### config.mk
export PLATFORM = ihp-sg13g2
export DESIGN_NAME = dht_start_ctrl
export DESIGN_NICKNAME = d
export VERILOG_FILES = /design/src/rtl/dht_start_ctrl.sv
export SDC_FILE = /design/constraint.sdc
export NUM_CORES = 1
export LEC_CHECK = 0
export BUFFER_PORTS_ARGS = -buffer_cell sg13g2_buf_1
export CAP_MARGIN = 20
export CORE_MARGIN = 20
export CORE_UTILIZATION = 55
export DETAILED_ROUTE_END_ITERATION = 8
export GPL_TIMING_DRIVEN = 0
export PLACE_DENSITY = 0.84
export SLEW_MARGIN = 40
export SYNTH_ARGS = -nofsm -noshare
export SYNTH_HDL_FRONTEND = slang
export SYNTH_SLANG_ARGS = --single-unit
### constraint.sdc
create_clock -name clk -period 1.7 [get_ports clk]
set_input_delay 0.17 -clock clk [delete_from_list [all_inputs] [get_ports clk]]
set_output_delay 0.17 -clock clk [all_outputs]
set_load 0.02 [all_outputs]
### src/rtl/dht_start_ctrl.sv
// dht_start_ctrl
// ----------------------------------------------------------------------------
// Start-pulse generator and response checker for DHT11/DHT22 single-wire
// sensors. The host pulls the line low for a mode-dependent time. It then
// releases the line and checks the sensor's low/high response pair. A valid
// response produces a one-cycle confirm pulse for the bit receiver.
//
// Handshake: a transaction is accepted when start=1 while the block is idle
// (busy=0). busy stays high until the cycle the FSM is back in IDLE. start
// seen while busy is dropped; there is no queuing.
//
// Optional build macro: DHT_START_RETRY_EN
//   When defined, a failed handshake is retried up to two more times. Each
//   retry first holds the line released for LOW_CYC_DHT22 cycles (GUARD).
//
// Ports:
//   clk                 system clock
//   rst                 synchronous active-low reset
//   start               transaction request, sampled only in IDLE
//   mode                0 = DHT11, 1 = DHT22; latched on accepted start
//   dq_in               raw (asynchronous) line level from the pad
//   dq_oe               1 = pull line low, 0 = release
//   busy                high from accepted start until back in IDLE
//   out_delay           one-cycle pulse when the host low phase ends
//   confirm_to_reciver  one-cycle pulse when the response is validated
//   err                 sticky error flag, cleared on next accepted start
//   err_code            00 none, 01 no response, 10 low phase bad,
//                       11 high phase bad
//   dbg_state           current FSM state encoding, for checkers/debug
// ----------------------------------------------------------------------------
module dht_start_ctrl #(
    parameter int LOW_CYC_DHT11 = 18000,
    parameter int LOW_CYC_DHT22 = 1100,
    parameter int REL_MAX       = 60,
    parameter int RESP_MIN      = 60,
    parameter int RESP_MAX      = 100,
    parameter int CNT_W         = 15
) (
    input  logic       clk,
    input  logic       rst,
    input  logic       start,
    input  logic       mode,
    input  logic       dq_in,
    output logic       dq_oe,
    output logic       busy,
    output logic       out_delay,
    output logic       confirm_to_reciver,
    output logic       err,
    output logic [1:0] err_code,
    output logic [2:0] dbg_state
);

    typedef enum logic [2:0] {
        S_IDLE      = 3'd0,
        S_DRIVE_LOW = 3'd1,
        S_RELEASE   = 3'd2,
        S_RESP_LOW  = 3'd3,
        S_RESP_HIGH = 3'd4,
        S_ERR       = 3'd5
`ifdef DHT_START_RETRY_EN
        , S_GUARD   = 3'd6
`endif
    } state_t;

    localparam logic [CNT_W-1:0] C_LOW11_LAST = CNT_W'(LOW_CYC_DHT11 - 1);
    localparam logic [CNT_W-1:0] C_LOW22_LAST = CNT_W'(LOW_CYC_DHT22 - 1);
    localparam logic [CNT_W-1:0] C_REL_MAX    = CNT_W'(REL_MAX);
    localparam logic [CNT_W-1:0] C_RESP_MIN   = CNT_W'(RESP_MIN);
    localparam logic [CNT_W-1:0] C_RESP_MAX   = CNT_W'(RESP_MAX);

    state_t           r_state;
    logic [CNT_W-1:0] r_cnt;
    logic             r_mode;
    logic             r_dq_m;
    logic             r_dq_s;
    logic [1:0]       r_code;
`ifdef DHT_START_RETRY_EN
    logic [1:0]       r_retry;
`endif

    logic [CNT_W-1:0] w_cnt_inc;
    logic [CNT_W-1:0] w_low_last;
    logic             w_in_window;

    // Counter saturates at all-ones instead of wrapping.
    assign w_cnt_inc   = (r_cnt == {CNT_W{1'b1}}) ? r_cnt : r_cnt + 1'b1;
    assign w_low_last  = r_mode ? C_LOW22_LAST : C_LOW11_LAST;
    assign w_in_window = (r_cnt >= C_RESP_MIN) && (r_cnt <= C_RESP_MAX);
    assign dbg_state   = r_state;

    always_ff @(posedge clk) begin
        if (!rst) begin
            r_state            <= S_IDLE;
            r_cnt              <= '0;
            r_mode             <= 1'b0;
            r_dq_m             <= 1'b1;
            r_dq_s             <= 1'b1;
            r_code             <= 2'b00;
            dq_oe              <= 1'b0;
            busy               <= 1'b0;
            out_delay          <= 1'b0;
            confirm_to_reciver <= 1'b0;
            err                <= 1'b0;
            err_code           <= 2'b00;
`ifdef DHT_START_RETRY_EN
            r_retry            <= 2'd0;
`endif
        end else begin
            r_dq_m             <= dq_in;
            r_dq_s             <= r_dq_m;
            out_delay          <= 1'b0;
            confirm_to_reciver <= 1'b0;

            case (r_state)
                S_IDLE: begin
                    if (start) begin
                        r_mode   <= mode;
                        err      <= 1'b0;
                        err_code <= 2'b00;
                        r_cnt    <= '0;
                        dq_oe    <= 1'b1;
                        busy     <= 1'b1;
                        r_state  <= S_DRIVE_LOW;
`ifdef DHT_START_RETRY_EN
                        r_retry  <= 2'd0;
`endif
                    end
                end

                // dq_oe was raised on entry, so it is high for exactly
                // w_low_last+1 cycles.
                S_DRIVE_LOW: begin
                    if (r_cnt == w_low_last) begin
                        out_delay <= 1'b1;
                        r_cnt     <= '0;
                        dq_oe     <= 1'b0;
                        r_state   <= S_RELEASE;
                    end else begin
                        r_cnt <= w_cnt_inc;
                    end
                end

                S_RELEASE: begin
                    if (!r_dq_s) begin
                        r_cnt   <= '0;
                        r_state <= S_RESP_LOW;
                    end else begin
                        r_cnt <= w_cnt_inc;
                        if (w_cnt_inc >= C_REL_MAX) begin
                            r_code  <= 2'b01;
                            r_state <= S_ERR;
                        end
                    end
                end

                // A phase that is still running past RESP_MAX fails at once
                // rather than waiting for the edge.
                S_RESP_LOW: begin
                    if (r_dq_s) begin
                        if (w_in_window) begin
                            r_cnt   <= '0;
                            r_state <= S_RESP_HIGH;
                        end else begin
                            r_code  <= 2'b10;
                            r_state <= S_ERR;
                        end
                    end else if (w_cnt_inc > C_RESP_MAX) begin
                        r_code  <= 2'b10;
                        r_state <= S_ERR;
                    end else begin
                        r_cnt <= w_cnt_inc;
                    end
                end

                S_RESP_HIGH: begin
                    if (!r_dq_s) begin
                        if (w_in_window) begin
                            confirm_to_reciver <= 1'b1;
                            busy               <= 1'b0;
                            r_cnt              <= '0;
                            r_state            <= S_IDLE;
                        end else begin
                            r_code  <= 2'b11;
                            r_state <= S_ERR;
                        end
                    end else if (w_cnt_inc > C_RESP_MAX) begin
                        r_code  <= 2'b11;
                        r_state <= S_ERR;
                    end else begin
                        r_cnt <= w_cnt_inc;
                    end
                end

                S_ERR: begin
`ifdef DHT_START_RETRY_EN
                    if (r_retry < 2'd2) begin
                        r_retry <= r_retry + 2'd1;
                        r_cnt   <= '0;
                        r_state <= S_GUARD;
                    end else
`endif
                    begin
                        err      <= 1'b1;
                        err_code <= r_code;
                        busy     <= 1'b0;
                        r_cnt    <= '0;
                        r_state  <= S_IDLE;
                    end
                end

`ifdef DHT_START_RETRY_EN
                // Line stays released so the sensor can recover before the
                // next start pulse.
                S_GUARD: begin
                    if (r_cnt == C_LOW22_LAST) begin
                        r_cnt   <= '0;
                        dq_oe   <= 1'b1;
                        r_state <= S_DRIVE_LOW;
                    end else begin
                        r_cnt <= w_cnt_inc;
                    end
                end
`endif

                default: begin
                    dq_oe   <= 1'b0;
                    busy    <= 1'b0;
                    r_cnt   <= '0;
                    r_state <= S_IDLE;
                end
            endcase
        end
    end

endmodule

==> results of run 1 <==
==> layout by cell type, fill, tap and decap left out, types with 6 or more instances in the layout <==
master / count
buf_1: 31
dfrbpq_1: 30
tiehi: 30
nand2_1: 28
a21oi_1: 26
nor2_1: 21
inv_1: 20
o21ai_1: 17
a21o_1: 16
a221oi_1: 15
buf_4: 14
nand4_1: 11
nand3_1: 11
nand2b_1: 10
a22oi_1: 8
buf_2: 7
or2_1: 7
nor3_1: 7
and2_1: 6
nor4_1: 6
==> cells in the mapped netlist, types with 2 or more instances <==
cell	instances	share of area (%)
dfrbpq_1	30	37
nand2_1	28	5.1
a21oi_1	27	6.2
nor2_1	24	4.4
inv_1	18	2.5
o21ai_1	17	3.9
a21o_1	16	5.1
a221oi_1	15	5.5
nand3_1	11	2.5
nand4_1	11	3.0
nand2b_1	10	2.3
a22oi_1	8	2.2
nor3_1	8	1.8
buf_1	7	1.3
nor4_1	7	1.9
or2_1	7	1.6
and2_1	6	1.4
and4_1	4	1.5
nor2b_1	4	0.92
or4_1	4	1.5
buf_4	3	1.1
buf_8	3	1.8
or3_1	3	0.96
and3_1	2	0.64
or2_2	2	0.55
==> report_power, final <==
part | internal [mW] | switching, mW | total [mW]
logic | 0.311 | 0.520 | 0.831
registers | 1.06 | 0.0376 | 1.10
clock network | 0.197 | 0.180 | 0.377
total | 1.57 | 0.738 | 2.31
==> final cells by class <==
| type | instances | area, µm² | area share, % |
|---|---|---|---|
| buffer | 14 | 174 | 3.79 |
| clock inverter | 2 | 10.9 | 0.237 |
| tie | 30 | 218 | 4.74 |
| inverter | 18 | 98.0 | 2.13 |
| multi-input combinational | 220 | 2240 | 48.7 |
| clock buffer | 9 | 131 | 2.84 |
| sequential | 30 | 1470 | 32.0 |
| timing repair buffer | 32 | 258 | 5.61 |
==> cells by family (layout without fill, tap and decap cells) <==
logic type / after synthesis / after routing / share of synthesized area, %
flops: 30 / 30 / 37.2
compound gates: 83 / 83 / 23.0
simple gates: 136 / 136 / 32.3
mux: 1 / 1 / 0.459
other cells: 1 / 30 / 0.184
buf+inv: 32 / 75 / 6.89
==> through the flow <==
stage	worst slack (ns)	std cells	hold WS, ns	TNS, ns	power (mW)
after floorplan	0.177	312	0.253	0	1.66
after global placement	-0.126	325	0.255	-0.715	1.83
after detailed placement	-0.277	337	0.263	-2.68	1.87
after CTS	0.0316	351	0.0995	0	2.26
after global routing	0.000181	355	0.0946	0	2.42
final	0.0938	355	0.110	0	2.31
==> worst max-delay path, stage by stage, from the launching register on <==
cell and delay [ns]:
dfrbpq_1 0.26, nand4_1 0.29, or4_1 0.26, a221oi_1 0.13, buf_2 0.13, nor4_1 0.08, nor3_2 0.18, a21o_1 0.16
==> registers in the layout (all words and copies together), names as in the netlist <==
register / cells
err_code: 2
r_dq_s: 1
r_cnt: 15
r_mode: 1
busy: 1
err: 1
dbg_state: 3
r_code: 2
out_delay: 1
confirm_to_reciver: 1
r_dq_m: 1
dq_oe: 1
==> worst paths after layout <==
path	slack [ns]	endpoint	cells past startpoint
worst min-delay path	0.11	r_dq_m	2
worst max register to register	0.09	r_cnt[5]	7
worst min register to register	0.27	r_dq_s	1
worst max-delay path	0.09	r_cnt[5]	7
==> metal layers <==
| metal | wire length [µm] | vias to the layer above | share of wire [%] |
|---|---|---|---|
| Metal2 | 3970 | 1035 | 47 |
| Metal5 | 44 | - | 0.52 |
| Metal4 | 848 | 7 | 10 |
| Metal1 | - | 1172 | - |
| Metal3 | 3550 | 155 | 42 |
==> repair_timing <==
action                                  in CTS  in global routing
pin swaps                                    3                  8
resized for setup                            2                 11
setup buffers                                3                  4
endpoints found under the setup margin      14                 17
==> results.cfg, run 1 <==
[status]
status = complete, no violations

[floorplan]
nWellTaps = 0
core_um2 = 6710
dieHeight_um = 125
die_area_um2 = 15600
ios = 15
die_w_um = 125
rows = 21
start_util_pct = 58.9

[place]
placed_cell_area_um2 = 4340
dp_hpwl_mm = 6.27
portBuffers = 13
globalplace.congestion = 0.469

[timing]
skew_ns = 0.00648
slew_viol_final = 0
final-setup-viol-count = 0
slew_headroom_pct = 85.1
max_freq_ghz = 0.623
fin_crit_sh_pct = 94.5
worstMarginPinSlew_ns = 0.373
drv_fanout = 0
rsz0062_at_grt = false
period_needed_ns = 1.61
report.final.hold_viol_count = 0

[cts]
htreeDepth = 3
cts_tree = built
cts_made_buffers = 9
worstSkewPairLatency_ns = 0.23
cts_sinks = 30
clkTransAtPathRegs_ns = 0.04
root_buffer = buf_4
cts_buffer_depth = 2
cts_hold_buf = 0

[global_route]
top_usage_layer = Metal2
grtUsageTotal_pct = 7.45
grtUsagemetal4_pct = 0.0602
antenna_found_initial = 0
grt_overflow = 0
metal3_usage_pct = 11.8
grt_pass1_wl_mm = 13.2
grt_max_degree = 9
grt_util_metal2_pct = 18.8
grt_pass1_vias = 2238

[worst_setup_path]
startpoint = r_cnt[12]
crit_fanout = 8
start_kind = flop
endpoint_kind = flop
crit_arrival_ns = 1.71
r2r_start = r_cnt[12]
cp.required_ns = 1.81
path_class = reg -> reg

[power]
vdd_drop_max_mv = 3.56
power_density_nw_per_um2 = 502
leakage_nw = 151

[drt]
drc_errors = 0
wl_mm = 8.41
drt_iter0_drc = 258
ant_nets = 0
first_pass_iters = 4
wl_per_cell_um = 23.7
via_per_inst = 6.67
num_vias = 2369

[final_layout]
design_area_um2 = 4590
drive_above_1_share_pct = 10.4
areaGrowthSynthToFinish_pct = 16.3
fillers = 346
fin_util_pct = 68.5
nets = 360
n_antenna_cell = 0

[yosys]
yosys_warnings = 1
syn-cell-area_um2 = 3950
ys_types = 33
seq_area_frac_synth_pct = 37.2
ys_ff_latch = 30
synthFlopType = dfrbpq_1
syn_area_per_cell_um2 = 14.0
netlist_instances = 283

[hold_path]
hold_class = in -> reg
hp-start = dq_in

[run]
cap_violations = 0
No activity file was read; power rests on OpenSTA's default activity.
==> run 2: changes to the inputs <==
PLACE_DENSITY = 0.81   (was 0.84)
==> run 2 against run 1 <==
  * Non-clock buffer count is 2 lower
  * Worst setup slack worse by 0.0065 ns
  * Clock power is 1% lower
  * Via count is 0.17% lower
  * Clock skew hardly changed
  * Worst hold slack worse by 0.0027 ns
  * Utilization is 0.081 points higher
  * Die area stayed put
  * Design area is 0.12% higher
  * Power is 1.2% lower
  * Wire length is 3.9% higher
  * Sequential power hardly changed
==> results.cfg, run 2 (synthesized netlist as in run 1, its figures left out) <==
[place]
portBuffers = 13
dp_hpwl_mm = 6.33
globalplace.congestion = 0.483
pre_cts_ws_ns = -0.208

[final_layout]
final_common_cell = buf_1
regMostFlops = r_cnt
drive_above_1_share_pct = 9.35
fillers = 354
nets = 358
largest_reg_flops = 15
areaGrowthSynthToFinish_pct = 16.4
n_antenna_cell = 0
regArea_um2 = 1470
layout_common_cells = buf_1, dfrbpq_1, tiehi
multiInputGateArea_um2 = 2240

[timing]
skew_ns = 0.00628
tns_ns = 0
slew_headroom_pct = 84.9
max_freq_ghz = 0.620
slew_viol_final = 0
drv_fanout = 0
worstMarginPinSlew_ns = 0.379
fin_crit_sh_pct = 94.9
final-setup-viol-count = 0
report.final.hold_viol_count = 0
holdWs_ns = 0.107
period_needed_ns = 1.61
rsz0062_at_grt = false
layout_setup_ws_ns = 0.0873

[floorplan]
start_util_pct = 58.9
rows = 21
core_um2 = 6710
ios = 15
die_w_um = 125
nWellTaps = 0
dieHeight_um = 125
die_area_um2 = 15600

[global_route]
grt_util_metal2_pct = 20.3
grt_overflow = 0
antenna_found_initial = 0
grt_pass1_wl_mm = 13.7
metal3_usage_pct = 11.5
grt_max_degree = 9
grtUsagemetal4_pct = 0.632
grt_pass1_vias = 2232
grtUsageTotal_pct = 7.79
top_usage_layer = Metal2

[worst_setup_path]
crit_arrival_ns = 1.72
start_kind = flop
endpoint_kind = flop
path_class = reg -> reg
r2r_start = r_cnt[2]
r2r_slack_ns = 0.09
worstReg2RegEnd = r_cnt[4]
cp.required_ns = 1.81
rr_worst_depth = 10
crit_fanout = 8

[cts]
htreeDepth = 3
cts_tree = built
root_buffer = buf_4
clkTransAtPathRegs_ns = 0.04
worstSkewPairLatency_ns = 0.22
cts_sinks = 30
cts_buffer_depth = 2
cts_hold_buf = 0
cts_made_buffers = 9

[drt]
via_per_inst = 6.70
num_vias = 2365
drt_iter0_drc = 271
wl_per_cell_um = 24.8
drc_errors = 0
wl_mm = 8.74
first_pass_iters = 4
ant_nets = 0

[power]
leakage_nw = 151
vdd_drop_max_mv = 5.34
power_density_nw_per_um2 = 495
total_power_mw = 2.28

[status]
status = complete, no violations

[run]
cap_violations = 0

[hold_path]
hp-start = dq_in
hold_class = in -> reg
hold_depth = 2
min_to = r_dq_m
[run 2: changes by cell type in the layout (fill, tap and decap cells not counted), sizes merged]
cell  delta
buf      -2
[run 2: worst max-delay path by stage]
stage                         from      endpoint  slack, ns  cells after the start
after floorplan           r_cnt[3]      r_cnt[1]       0.18                      8
after global placement    r_cnt[5]  dbg_state[0]      -0.05                      6
after detailed placement  r_cnt[3]     r_code[0]      -0.21                      8
after CTS                 r_cnt[2]      r_cnt[4]       0.04                     10
after global routing      r_cnt[6]     r_cnt[13]      0.001                      7
final                     r_cnt[2]      r_cnt[4]       0.09                     10
[run 2: worst max-delay path, cell delays in order, from the launching register on]
cell and delay [ns]:
dfrbpq_1 0.19, buf_1 0.12, buf_8 0.11, and4_2 0.21, a21o_1 0.13, a221oi_1 0.07, buf_2 0.12, or3_1 0.18
buf_8 0.09, a221oi_1 0.17, a21o_1 0.11
[run 2: metal layers]
metal	up-vias	wire length (µm)
Metal4	8	782
Metal1	1167	-
Metal3	150	3670
Metal5	-	64
Metal2	1040	4230
[run 2: layout make-up]
type | instances | share of cell area, %
timing repair buffer | 30 | 5.52
tie | 30 | 4.73
clock buffer | 9 | 2.84
sequential | 30 | 32.0
buffer | 14 | 3.79
clock inverter | 2 | 0.237
inverter | 18 | 2.13
multi-input combinational | 220 | 48.8
[run 2: repair_timing]
item / 4_1_cts / 5_1_grt
endpoints found under the setup margin: 16 / 19
pin swaps: 2 / 5
gates resized for setup: 1 / 12
setup buffers: 3 / 2
[run 2: report_power, final]
part | switching [mW] | total [mW] | internal, mW
combinational | 0.516 | 0.808 | 0.291
sequential | 0.0365 | 1.10 | 1.06
clock | 0.175 | 0.372 | 0.197
total | 0.728 | 2.28 | 1.55
[run 2: through the flow]
stage	std cells	instance area, µm²	utilization, %
global route	353	4600	68.6
global placement	325	4250	63.4
floorplan	312	4160	-
CTS	351	4520	67.4
detailed placement	337	4340	64.7
finish	353	4600	68.6
